## src/rtl/i2c_target_regs.sv

```systemverilog
// I2C target exposing an 8-bit-addressed register port to fabric logic.
// SDA is open-drain: sda_enable=1 pulls the line low, 0 releases it.
module i2c_target_regs #(
    parameter logic [6:0] DEVICE_ADDR = 7'h42
) (
    input  logic       clk,
    input  logic       reset,
    input  logic       scl_in,
    input  logic       sda_in,
    output logic       sda_enable,
    output logic       busy,
    output logic [7:0] reg_addr,
    output logic [7:0] reg_wdata,
    output logic       reg_we,
    output logic       reg_re,
    input  logic [7:0] reg_rdata
);

    typedef enum logic [3:0] {
        S_IDLE, S_ADDR, S_ACK_ADDR, S_REG_ADDR, S_WRITE,
        S_ACK_W, S_READ, S_MACK, S_WAIT
    } state_t;

    state_t      state_q, state_d;
    logic [2:0]  scl_sync_q, sda_sync_q;
    logic [3:0]  cnt_q, cnt_d;
    logic [7:0]  shift_q, shift_d;
    logic [7:0]  tx_q, tx_d;
    logic [7:0]  ptr_q, ptr_d;
    logic [7:0]  wdata_q, wdata_d;
    logic        rw_q, rw_d;
    logic        sda_en_q, sda_en_d;
    logic        we_q, we_d;
    logic        re_q, re_d;
    logic        ld_q, ld_d;

    logic       scl, scl_prev, sda, sda_prev;
    logic       scl_rise, scl_fall, start_det, stop_det;
    logic [7:0] byte_in;

    // [1] is the synchronized level, [2] its one-cycle history for edge detection
    assign scl      = scl_sync_q[1];
    assign scl_prev = scl_sync_q[2];
    assign sda      = sda_sync_q[1];
    assign sda_prev = sda_sync_q[2];

    assign scl_rise  = scl & ~scl_prev;
    assign scl_fall  = ~scl & scl_prev;
    assign start_det = scl & scl_prev & sda_prev & ~sda;
    assign stop_det  = scl & scl_prev & ~sda_prev & sda;
    assign byte_in   = {shift_q[6:0], sda};

    always_comb begin
        state_d  = state_q;
        cnt_d    = cnt_q;
        shift_d  = shift_q;
        tx_d     = tx_q;
        ptr_d    = ptr_q;
        wdata_d  = wdata_q;
        rw_d     = rw_q;
        sda_en_d = sda_en_q;
        we_d     = 1'b0;
        re_d     = 1'b0;
        ld_d     = re_q;

        // pointer advances right after the write strobe so reg_addr is stable with it
        if (we_q) ptr_d = ptr_q + 8'd1;
        if (ld_q) tx_d = reg_rdata;

        if (start_det) begin
            sda_en_d = 1'b0;
            cnt_d    = 4'd0;
            state_d  = S_ADDR;
        end else if (stop_det) begin
            sda_en_d = 1'b0;
            state_d  = S_IDLE;
        end else begin
            case (state_q)
                S_ADDR: begin
                    if (scl_rise && cnt_q < 4'd8) begin
                        shift_d = byte_in;
                        cnt_d   = cnt_q + 4'd1;
                        if (cnt_q == 4'd7) begin
                            if (byte_in[7:1] != DEVICE_ADDR) begin
                                state_d = S_IDLE;
                            end else begin
                                rw_d = byte_in[0];
                                re_d = byte_in[0];
                            end
                        end
                    end else if (scl_fall && cnt_q == 4'd8) begin
                        sda_en_d = 1'b1;
                        state_d  = S_ACK_ADDR;
                    end
                end
                S_ACK_ADDR: begin
                    if (scl_fall) begin
                        if (rw_q) begin
                            sda_en_d = ~tx_q[7];
                            tx_d     = {tx_q[6:0], 1'b1};
                            cnt_d    = 4'd1;
                            state_d  = S_READ;
                        end else begin
                            sda_en_d = 1'b0;
                            cnt_d    = 4'd0;
                            state_d  = S_REG_ADDR;
                        end
                    end
                end
                S_REG_ADDR: begin
                    if (scl_rise && cnt_q < 4'd8) begin
                        shift_d = byte_in;
                        cnt_d   = cnt_q + 4'd1;
                        if (cnt_q == 4'd7) ptr_d = byte_in;
                    end else if (scl_fall && cnt_q == 4'd8) begin
                        sda_en_d = 1'b1;
                        state_d  = S_ACK_W;
                    end
                end
                S_WRITE: begin
                    if (scl_rise && cnt_q < 4'd8) begin
                        shift_d = byte_in;
                        cnt_d   = cnt_q + 4'd1;
                        if (cnt_q == 4'd7) begin
                            we_d    = 1'b1;
                            wdata_d = byte_in;
                        end
                    end else if (scl_fall && cnt_q == 4'd8) begin
                        sda_en_d = 1'b1;
                        state_d  = S_ACK_W;
                    end
                end
                S_ACK_W: begin
                    if (scl_fall) begin
                        sda_en_d = 1'b0;
                        cnt_d    = 4'd0;
                        state_d  = S_WRITE;
                    end
                end
                S_READ: begin
                    if (scl_fall) begin
                        if (cnt_q == 4'd8) begin
                            sda_en_d = 1'b0;
                            ptr_d    = ptr_q + 8'd1;
                            state_d  = S_MACK;
                        end else begin
                            sda_en_d = ~tx_q[7];
                            tx_d     = {tx_q[6:0], 1'b1};
                            cnt_d    = cnt_q + 4'd1;
                        end
                    end
                end
                S_MACK: begin
                    if (scl_rise) begin
                        if (!sda) begin
                            re_d    = 1'b1;
                            cnt_d   = 4'd0;
                            state_d = S_READ;
                        end else begin
                            state_d = S_WAIT;
                        end
                    end
                end
                default: ;
            endcase
        end
    end

    always_ff @(posedge clk) begin
        if (reset) begin
            state_q    <= S_IDLE;
            scl_sync_q <= 3'b111;
            sda_sync_q <= 3'b111;
            cnt_q      <= 4'd0;
            shift_q    <= 8'h00;
            tx_q       <= 8'h00;
            ptr_q      <= 8'h00;
            wdata_q    <= 8'h00;
            rw_q       <= 1'b0;
            sda_en_q   <= 1'b0;
            we_q       <= 1'b0;
            re_q       <= 1'b0;
            ld_q       <= 1'b0;
        end else begin
            state_q    <= state_d;
            scl_sync_q <= {scl_sync_q[1:0], scl_in};
            sda_sync_q <= {sda_sync_q[1:0], sda_in};
            cnt_q      <= cnt_d;
            shift_q    <= shift_d;
            tx_q       <= tx_d;
            ptr_q      <= ptr_d;
            wdata_q    <= wdata_d;
            rw_q       <= rw_d;
            sda_en_q   <= sda_en_d;
            we_q       <= we_d;
            re_q       <= re_d;
            ld_q       <= ld_d;
        end
    end

    assign sda_enable = sda_en_q;
    assign busy       = (state_q != S_IDLE);
    assign reg_addr   = ptr_q;
    assign reg_wdata  = wdata_q;
    assign reg_we     = we_q;
    assign reg_re     = re_q;

endmodule
```

## config.mk

```make
export PLATFORM = ihp-sg13g2
export DESIGN_NAME = i2c_target_regs
export DESIGN_NICKNAME = d
export VERILOG_FILES = /design/src/rtl/i2c_target_regs.sv
export SDC_FILE = /design/constraint.sdc
export NUM_CORES = 1
export LEC_CHECK = 0
export ABC_AREA = 1
export BUFFER_PORTS_ARGS = -buffer_cell sg13g2_buf_2
export CELL_PAD_IN_SITES_DETAIL_PLACEMENT = 1
export CELL_PAD_IN_SITES_GLOBAL_PLACEMENT = 2
export CORE_MARGIN = 22
export CORE_UTILIZATION = 28
export CTS_CLUSTER_SIZE = 6
export DETAILED_ROUTE_END_ITERATION = 8
export GPL_TIMING_DRIVEN = 0
export PLACE_DENSITY_LB_ADDON = 0.1
export SLEW_MARGIN = 20
export SYNTH_ARGS = -nofsm -noshare
export SYNTH_HDL_FRONTEND = slang
export SYNTH_SLANG_ARGS = --single-unit
```

## constraint.sdc

```tcl
create_clock -name clk -period 2.9 [get_ports clk]
set_input_delay 0.435 -clock clk [delete_from_list [all_inputs] [get_ports clk]]
set_output_delay 0.435 -clock clk [all_outputs]
set_load 0.01 [all_outputs]
```

==> results.md, run 1 <==
* CTS Root Buffer Type: buf_4
* DR WL/cell at 23.31 µm
* VDD IR max at 1.194 mV
* Setup ws final at 1.403 ns
* Share of power burned in combinational logic at 3.1%
* Clock power frac at 23.1%
* H-tree level count at 3
* CP max-delay cell: dfrbpq_1
* Clock Latency Late Sink at 0.24 ns
* Most used DFF post-synth: dfrbpq_1
* GRT Total Usage at 4.855%
* Final instance area at 5937 µm²
* Hold depth at 1
* Vias in the first global route at 2586
* Clock sinks at 50
* Pin count of the biggest net entering global routing at 9
* Pwr Density at 211.5 nW/µm²
* Status: finished clean
* Remaining routing DRC violations at 0
* # diodes at 0
* CTS tree: done
* Worst slew margin at 88.92%
* Yosys top cell by area: dfrbpq_1
* Core Area at 17780 µm²
* Leak at 714.0 nW
* Worst-margin pin slew at 0.2778 ns
* Average cell area after synthesis at 13.82 µm²
* CP Data Arrival Time at 1.60 ns
* Area Overhead vs Synth at 17.07%
* Clock skew at 0.006446 ns
* FMAX at 667.9 MHz
* DR WL Metal4 at 162 µm
* Layout cell share with drive strength beyond 1 at 14.65%
* Starting Density at 28.52%
* Min cycle time layout at 1.497 ns
* End of the worst register-to-register path: tx_q[5]
* Number of CTS-inserted buffers at 9
* Die W at 178.6 µm
* Worst path max stage delay at 0.23 ns
* Placed inst area at 5773 µm²
* Startpoint types: flip-flop
* First-pass GRT wire length at 17180 µm
* Filler cell count in the final layout at 1354
* CTS Buffer Depth at 2
* Die Area at 31890 µm²
* Post-route ant nets at 0
* Critical path cell sequence: inv_4, nand3_1, nor2_2, nand2_2, nand2_1, nand2_2, inv_4, buf_8, buf_1, o21ai_1, a21oi_1
* Total design power at 1.256 mW
* Sw Ratio at 15.78%
* CTS Hold Bufs at 0
* Top post-synthesis cells by area: dfrbpq_1 (48%), a21oi_1 (9.3%), nand2_1 (7.0%)
* Cell count after synthesis at 367
* Antenna violations before repair at 0
* Remaining Overflow, GRT at 0
* Post-layout util at 33.39%
* Worst R2R Start: state_q[3]
* Hold Path Class: reg2reg
* DPL Wire Length at 8848 µm
* Layout net count at 479
* Port bufs at 31
* # IOs at 32
* Mapped Area at 5071 µm²
* Drt first-iter violations at 83
* Worst-path clk slew at 0.05 ns
* Setup CP Type: reg2reg
* # Taps at 0
* Max-fanout violation count at 0
* Hold Fails Final Rpt at 0
* Pre-CTS WS at 1.332 ns
* P_int at 1.057 mW
* Final cycle utilization of the critical path at 51.63%
* Vias per cell at 5.208
* NetSw at 198.2 µW
* #FFs+latches synth at 50
* Core Rows at 35
* Max-Cap Viols at 0
* Length of routed wiring on Metal2 at 6182 µm
* Critical hold path startpoint: scl_sync_q[0]
* CTS resizes at 0
* Vias at 2453
* 1st-pass router iterations at 4
* CP Capture Type: flip-flop
* Yosys warns at 1
* GPL Wtd Cong at 0.4652
* Metal3 wire length at 4633 µm
* Seq pwr share at 73.8%
* Unique cell type count in the Yosys netlist at 25
* Worst-case reg-to-reg path depth at 11
* Final setup viols at 0
* RSZ-0062 raised after global routing: no
* Post-synthesis sequential area ratio at 48.30%
* Fin. max-slew vios at 0
* FF-to-FF setup slack at 1.40 ns
* CP Max Fanout at 8
* Synth top area share at 48.30%
* Max Used Layer: Metal4
* Die H at 178.6 µm
* Routed WL at 10980 µm
* CP required at 3.01 ns
* Setup TNS at 0 ns
* Post CTS Setup Buffer Count at 0
* Hold Crit Endpoint: scl_sync_q[1]
[worst max path at each step]
stage	from	endpoint	slack [ns]	depth (start not counted)
after global routing	state_q[3]	tx_q[5]	1.21	11
after floorplan	state_q[3]	reg_addr[7]	1.81	10
final	state_q[3]	tx_q[5]	1.40	11
after global placement	reset	tx_q[4]	1.51	6
after detailed placement	reset	tx_q[5]	1.33	8
after CTS	state_q[3]	tx_q[5]	1.36	11
[cell usage after synthesis, types with 6 or more instances]
master     n
nand3_1   15
nor2_1    43
o21ai_1   39
dfrbpq_1  50
nand2_1   49
a21oi_1   52
nor3_1     8
inv_1     44
nand2_2   11
nor2b_1    8
nand2b_1  12
buf_1      6
[worst max-delay path, delay by kind of cell (launching register included)]
kind / cells / cell delay (ns)
AND/OR/NAND/NOR: 5 / 0.65
buffers and inverters: 4 / 0.32
flip-flops: 1 / 0.23
AO/OA/AOI/OAI: 2 / 0.17
[cell type report]
class	count	area [µm²]	area share (%)
Sequential cell	50	2449	41.26
Multi-Input combinational cell	255	2221	37.41
Clock buffer	9	130.6	2.200
Tie cell	50	362.9	6.112
Timing Repair Buffer	40	346.6	5.837
Inverter	52	308.4	5.196
Clock inverter	6	32.66	0.5501
Buffer	9	85.28	1.436
[registers in the layout, summed over array words and instances, names as in the netlist]
name        count
reg_addr        8
rw_q            1
sda_enable      1
tx_q            8
ld_q            1
cnt_q           4
reg_we          1
reg_re          1
shift_q         7
reg_wdata       8
state_q         4
sda_sync_q      3
scl_sync_q      3
[per-layer routing]
metal | up-vias | track usage, %
Metal4 | 0 | 0
Metal2 | 1051 | 12.60
Metal1 | 1384 | -
Metal3 | 18 | 7.439
Metal5 | - | 0
[through the flow]
stage          hold WS, ns  cells
6_report            0.2702    471
4_1_cts             0.2728    471
5_1_grt             0.2881    471
3_5_place_dp        0.2577    456
2_1_floorplan       0.2526    416
3_3_place_gp        0.2547    447
[layout by cell type, fill, tap and decap left out, types with 2 or more instances in the layout]
| cell type | Yosys | layout |
|---|---|---|
| buf_2 | 2 | 33 |
| a22oi_1 | 2 | 2 |
| nor3_2 | 2 | 2 |
| nand2_2 | 11 | 11 |
| tiehi | 1 | 50 |
| buf_1 | 6 | 15 |
| buf_4 | 0 | 9 |
| nor3_1 | 8 | 8 |
| nand3_1 | 15 | 15 |
| nor2_2 | 4 | 4 |
| inv_1 | 44 | 50 |
| nand2b_1 | 12 | 12 |
| a21o_1 | 3 | 3 |
| o21ai_1 | 39 | 39 |
| nor2b_1 | 8 | 8 |
| inv_2 | 5 | 5 |
| nand4_1 | 4 | 4 |
| dfrbpq_1 | 50 | 50 |
| nand2_1 | 49 | 49 |
| inv_4 | 3 | 3 |
| nor2_1 | 43 | 43 |
| a21oi_1 | 52 | 52 |
[kinds of logic after synthesis]
family	synth area share (%)
simple gates	26.05
compound gates	17.46
other cells	0.1431
buf+inv	7.764
xor+xnor	0.2862
flops	48.30
[power groups by stage]
| stage | logic, mW | registers, mW | clock network [mW] |
|---|---|---|---|
| floorplan | 0.0246 | 0.940 | 0 |
| detailed placement | 0.0401 | 0.941 | 0 |
| finish | 0.0394 | 0.926 | 0.290 |
| CTS | 0.0403 | 0.925 | 0.308 |
| global route | 0.0467 | 0.924 | 0.333 |
| global placement | 0.0382 | 0.941 | 0 |
(Power assumes the default switching activity.)
==> run 2, diff against run 1 <==
==> constraint.sdc (replaced) <==
create_clock -name clk -period 1.55 [get_ports clk]
set_input_delay 0.2325 -clock clk [delete_from_list [all_inputs] [get_ports clk]]
set_output_delay 0.2325 -clock clk [all_outputs]
set_load 0.01 [all_outputs]
==> results.md, run 2 (synthesis results as in run 1) <==
* Status: finished clean
* Hold Path Class: in2reg
* Worst-margin pin slew at 0.2803 ns (+0.002578 ns)
* Drt first-iter violations at 67 (-19%)
* Number of CTS-inserted buffers at 9 (unchanged)
* Vias per cell at 5.248 (+0.77%)
* Setup CP Type: reg2reg
* Fin. max-slew vios at 0 (unchanged)
* Starting Density at 28.52% (unchanged)
* GRT Total Usage at 4.855% (unchanged)
* Core Area at 17780 µm² (unchanged)
* DR WL/cell at 23.12 µm (-0.81%)
* Final setup viols at 0 (unchanged)
* Share of power burned in combinational logic at 3.2% (about the same)
* DPL Wire Length at 8848 µm (unchanged)
* Clock sinks at 50 (unchanged)
* Hold depth at 2 (+1)
* Min cycle time layout at 1.403 ns (-0.09423 ns)
* Final Non-Filler Cells at 480 (+1.9%)
* Pwr Density at 390.8 nW/µm² (+85%)
* Remaining routing DRC violations at 0 (unchanged)
* # Taps at 0 (unchanged)
* Metal3 wire length at 4668 µm (+0.76%)
* CP Data Arrival Time at 1.51 ns (-0.09 ns)
* Vias in the first global route at 2586 (unchanged)
* Layout net count at 488 (+1.9%)
* CTS Hold Bufs at 0 (unchanged)
* Length of routed wiring on Metal2 at 6250 µm (+1.1%)
* Worst slew margin at 88.82% (-0.10 points)
* VDD IR max at 2.172 mV (+82%)
* FMAX at 712.7 MHz (+6.7%)
* Worst-case reg-to-reg path depth at 11 (unchanged)
* Clock skew at 0.006403 ns (-0.00004314 ns)
* RSZ-0062 raised after global routing: no
* First-pass GRT wire length at 17180 µm (unchanged)
* Die W at 178.6 µm (unchanged)
* Clock Latency Late Sink at 0.24 ns (about the same)
* Startpoint types: flip-flop
* Pin count of the biggest net entering global routing at 9 (unchanged)
* GPL Wtd Cong at 0.4652 (unchanged)
* Placed Instances at 456 (unchanged)
* Leak at 708.4 nW (-0.79%)
* Most frequent cells in the layout: a21oi_1 (52), inv_1 (50), dfrbpq_1 (50), tiehi (50), nand2_1 (48)
* Final cycle utilization of the critical path at 90.52% (+39 points)
* Max-Cap Viols at 0 (unchanged)
* Port bufs at 31 (unchanged)
* Core Rows at 35 (unchanged)
* Area Overhead vs Synth at 18.71%
* Post-route ant nets at 0 (unchanged)
* Antenna violations before repair at 0 (unchanged)
* Vias at 2519 (+2.7%)
* CP Max Fanout at 8 (unchanged)
* H-tree level count at 3 (unchanged)
* # IOs at 32 (unchanged)
* Routed WL at 11100 µm (+1.1%)
* DR WL Metal4 at 178 µm (+9.9%)
* NetSw at 374.1 µW (+89%)
* Die H at 178.6 µm (unchanged)
* Layout cell share with drive strength beyond 1 at 15.42% (+0.77 points)
* 1st-pass router iterations at 4 (unchanged)
* Sw Ratio at 15.90% (+0.12 points)
* CTS Root Buffer Type: buf_4
* Max-fanout violation count at 0 (unchanged)
* Die Area at 31890 µm² (unchanged)
* Most common cell after layout, fill and taps aside: a21oi_1
* CP required at 1.66 ns (-1.35 ns)
* Remaining Overflow, GRT at 0 (unchanged)
* Max Used Layer: Metal4
* Clock power frac at 23.1% (about the same)
* CTS Buffer Depth at 2 (unchanged)
* Seq pwr share at 73.7% (about the same)
* Worst-path clk slew at 0.06 ns (about the same)
* CTS tree: done
* P_int at 1.978 mW (+87%)
* Setup TNS at 0 ns (unchanged)
* Hold Fails Final Rpt at 0 (unchanged)
* # diodes at 0 (unchanged)
* CP Capture Type: flip-flop
-- run 2: path summary, 6_finish.rpt --
check                                   start  slack, ns       endpoint
worst min-delay path                    reset       0.15           rw_q
worst max-delay path               state_q[1]       0.15        tx_q[5]
worst min register to register  scl_sync_q[0]       0.27  scl_sync_q[1]
worst max register to register     state_q[1]       0.15        tx_q[5]
-- run 2: timing repair --
item                       CTS  global route
gates resized for setup      0             4
setup buffers                0             9
setup endpoints to repair    0            18
-- run 2: area by class of cell --
type	count	area [µm²]
Clock buffer	9	130.6
Clock inverter	6	32.66
Inverter	52	308.4
Tie cell	50	362.9
Multi-Input combinational cell	255	2228
Timing Repair Buffer	49	422.8
Sequential cell	50	2449
Fill cell	1358	11760
Buffer	9	85.28
-- run 2: metal layers --
metal | track usage [%] | vias up
Metal1 | - | 1405
Metal5 | 0 | -
Metal2 | 12.60 | 1083
Metal3 | 7.439 | 31
Metal4 | 0 | 0
-- run 2: power groups by stage --
stage / combinational (mW) / clock [mW] / sequential, mW
6_report: 0.0749 / 0.545 / 1.73
5_1_grt: 0.0883 / 0.622 / 1.73
4_1_cts: 0.0753 / 0.576 / 1.73
3_5_place_dp: 0.0751 / 0 / 1.76
3_3_place_gp: 0.0714 / 0 / 1.76
2_1_floorplan: 0.0461 / 0 / 1.76
-- run 2: stage by stage --
step	power [mW]	util (%)	hold WS (ns)	setup WS, ns	cell area, µm²
detailed placement	1.835	32.47	0.2577	0.03674	5773
global route	2.440	33.86	0.1251	0.01768	6020
global placement	1.831	32.10	0.2547	0.1643	5708
finish	2.353	33.86	0.1519	0.1469	6020
floorplan	1.804	-	0.2526	0.4588	5427
CTS	2.383	33.39	0.1388	0.005358	5937
-- run 2: worst max-delay path: stages (launching register included) --
cell and delay [ns]:
dfrbpq_1 0.23, nand3_1 0.20, buf_1 0.12, nor2_2 0.12
nand2_2 0.07, nand2_1 0.05, nand2_2 0.08, inv_4 0.06
buf_8 0.07, buf_2 0.11, o21ai_1 0.07, a21oi_1 0.08
==> run 3, diff against run 2 <==
--- a/config.mk
+++ b/config.mk
@@ -7,8 +7,10 @@
 export LEC_CHECK = 0
 export ABC_AREA = 1
 export BUFFER_PORTS_ARGS = -buffer_cell sg13g2_buf_2
+export CAP_MARGIN = 20
 export CELL_PAD_IN_SITES_DETAIL_PLACEMENT = 1
 export CELL_PAD_IN_SITES_GLOBAL_PLACEMENT = 2
+export CORE_ASPECT_RATIO = 0.7
 export CORE_MARGIN = 22
 export CORE_UTILIZATION = 28
 export CTS_CLUSTER_SIZE = 6
==> results.md, run 3 (synthesis results as in run 1) <==
* Clock Latency Late Sink at 0.18 ns (-0.06 ns)
* Leak at 697.4 nW (-1.6%)
* CP Max Fanout at 8 (unchanged)
* Filler cell count in the final layout at 1316 (-3.1%)
* Setup TNS at 0 ns (unchanged)
* Final cycle utilization of the critical path at 91.85% (+1.3 points)
* Core Rows at 29 (-17%)
* Remaining Overflow, GRT at 0 (unchanged)
* Max-fanout violation count at 0 (unchanged)
* Die Area at 32080 µm² (+0.59%)
* Critical hold path startpoint: reset
* Area Overhead vs Synth at 20.61%
* Fin. max-slew vios at 0 (unchanged)
* Number of CTS-inserted buffers at 9 (unchanged)
* Post-route ant nets at 0 (unchanged)
* Most frequent cells in the layout: a21oi_1 (52), tiehi (50), inv_1 (49), dfrbpq_1 (49), nand2_1 (48)
* Post-layout util at 34.80% (+0.95 points)
* Final setup viols at 0 (unchanged)
* DPL Wire Length at 9110 µm (+3.0%)
* Clock sinks at 50 (unchanged)
* Min cycle time layout at 1.424 ns (+0.02065 ns)
* CP Capture Type: flip-flop
* Core Area at 17570 µm² (-1.2%)
* Die H at 156.6 µm (-12%)
* Port bufs at 31 (unchanged)
* Hold Path Class: in2reg
* CP Data Arrival Time at 1.47 ns (-0.04 ns)
* Worst-margin pin slew at 0.2551 ns (-0.02521 ns)
* Most common cell after layout, fill and taps aside: a21oi_1
* CTS Buffer Depth at 2 (unchanged)
* Vias in the first global route at 2839 (+9.8%)
* CTS tree: done
* Starting Density at 28.86% (+0.34 points)
* Antenna violations before repair at 0 (unchanged)
* CP required at 1.60 ns (-0.06 ns)
* Max-Cap Viols at 0 (unchanged)
* FMAX at 702.4 MHz (-1.5%)
* Placed inst area at 5773 µm² (unchanged)
* WHS at 0.1926 ns (+0.04066 ns)
* Layout cell share with drive strength beyond 1 at 15.80% (+0.38 points)
* Drt first-iter violations at 54 (-19%)
* Beginning of the critical path: cnt_q[0]
* Status: finished clean
* Layout net count at 489 (+0.20%)
* Worst slew margin at 89.82% (+1.0 points)
* H-tree level count at 3 (unchanged)
* Vias per cell at 5.316 (+1.3%)
* Remaining routing DRC violations at 0 (unchanged)
* First-pass GRT wire length at 18120 µm (+5.5%)
* Clock skew at 0.002979 ns (-0.003424 ns)
* # diodes at 0 (unchanged)
* Setup CP Type: reg2reg
* # IOs at 32 (unchanged)
* Die W at 204.9 µm (+15%)
* GRT Total Usage at 5.083% (+0.23 points)
* Vias at 2557 (+1.5%)
* Startpoint types: flip-flop
* GPL Wtd Cong at 0.4950 (+6.4%)
* # Taps at 0 (unchanged)
* Worst-path clk slew at 0.03 ns (-0.03 ns)
* CTS Hold Bufs at 0 (unchanged)
* Hold Fails Final Rpt at 0 (unchanged)
* Pre-CTS WS at 0.03464 ns (-0.002102 ns)
* CTS Root Buffer Type: buf_8
* Pin count of the biggest net entering global routing at 9 (unchanged)
* Worst R2R Start: cnt_q[0]
* Final instance area at 6116 µm² (+1.6%)
* Pwr Density at 427.6 nW/µm² (+9.4%)
* VDD IR max at 7.504 mV (+250%)
* Setup ws final at 0.1263 ns (-0.02065 ns)
* DR WL/cell at 23.95 µm (+3.6%)
* Routed WL at 11520 µm (+3.8%)
* 1st-pass router iterations at 4 (unchanged)
## run 3: final timing paths
check | end | slack [ns] | cells past startpoint
max | reg_addr[3] | 0.13 | 10
min | rw_q | 0.19 | 2
max reg2reg | reg_addr[3] | 0.13 | 10
min reg2reg | sda_sync_q[1] | 0.27 | 1
## run 3: what timing repair did
action / 4_1_cts / 5_1_grt
gates resized for setup: 0 / 4
setup endpoints to repair: 0 / 18
setup buffers: 0 / 10
## run 3: area by class of cell
type	instances	area (µm²)	area share [%]
repair buffers	50	437.3	7.149
plain buffers	9	85.28	1.394
clock buffers	9	212.3	3.471
flip-flops and latches	50	2451	40.08
multi-input cells	255	2224	36.37
clock inverters	6	32.66	0.5340
inverters	52	310.3	5.073
tie cells	50	362.9	5.933
## run 3: per-stage QoR
step                      cells  total power [mW]
after floorplan             416             1.804
after global placement      447             1.833
after detailed placement    456             1.837
after CTS                   471             2.644
after global routing        481             2.709
final                       481             2.615
## run 3: power by group
group	internal [mW]	switching (mW)
clock	0.440	0.353
combinational	0.0235	0.0544
sequential	1.74	0.00559
## run 3: worst max-delay path, cell delays in order (launching register included)
cell,delay [ns]
dfrbpq_1,0.22
nand2_1,0.07
inv_1,0.07
nand2_2,0.09
nor2_1,0.15
nand2_2,0.13
inv_1,0.08
buf_2,0.10
buf_1,0.16
nand2_1,0.12
a21oi_1,0.10
## run 3: per-layer routing
| metal | up-vias | global-route usage (%) | routed length, µm | share of wire, % |
|---|---|---|---|---|
| Metal1 | 1408 | - | - | - |
| Metal2 | 1141 | 11.26 | 5700 | 49 |
| Metal3 | 8 | 9.260 | 5776 | 50 |
| Metal4 | 0 | 0 | 45 | 0.39 |
| Metal5 | - | 0 | 0 | 0 |
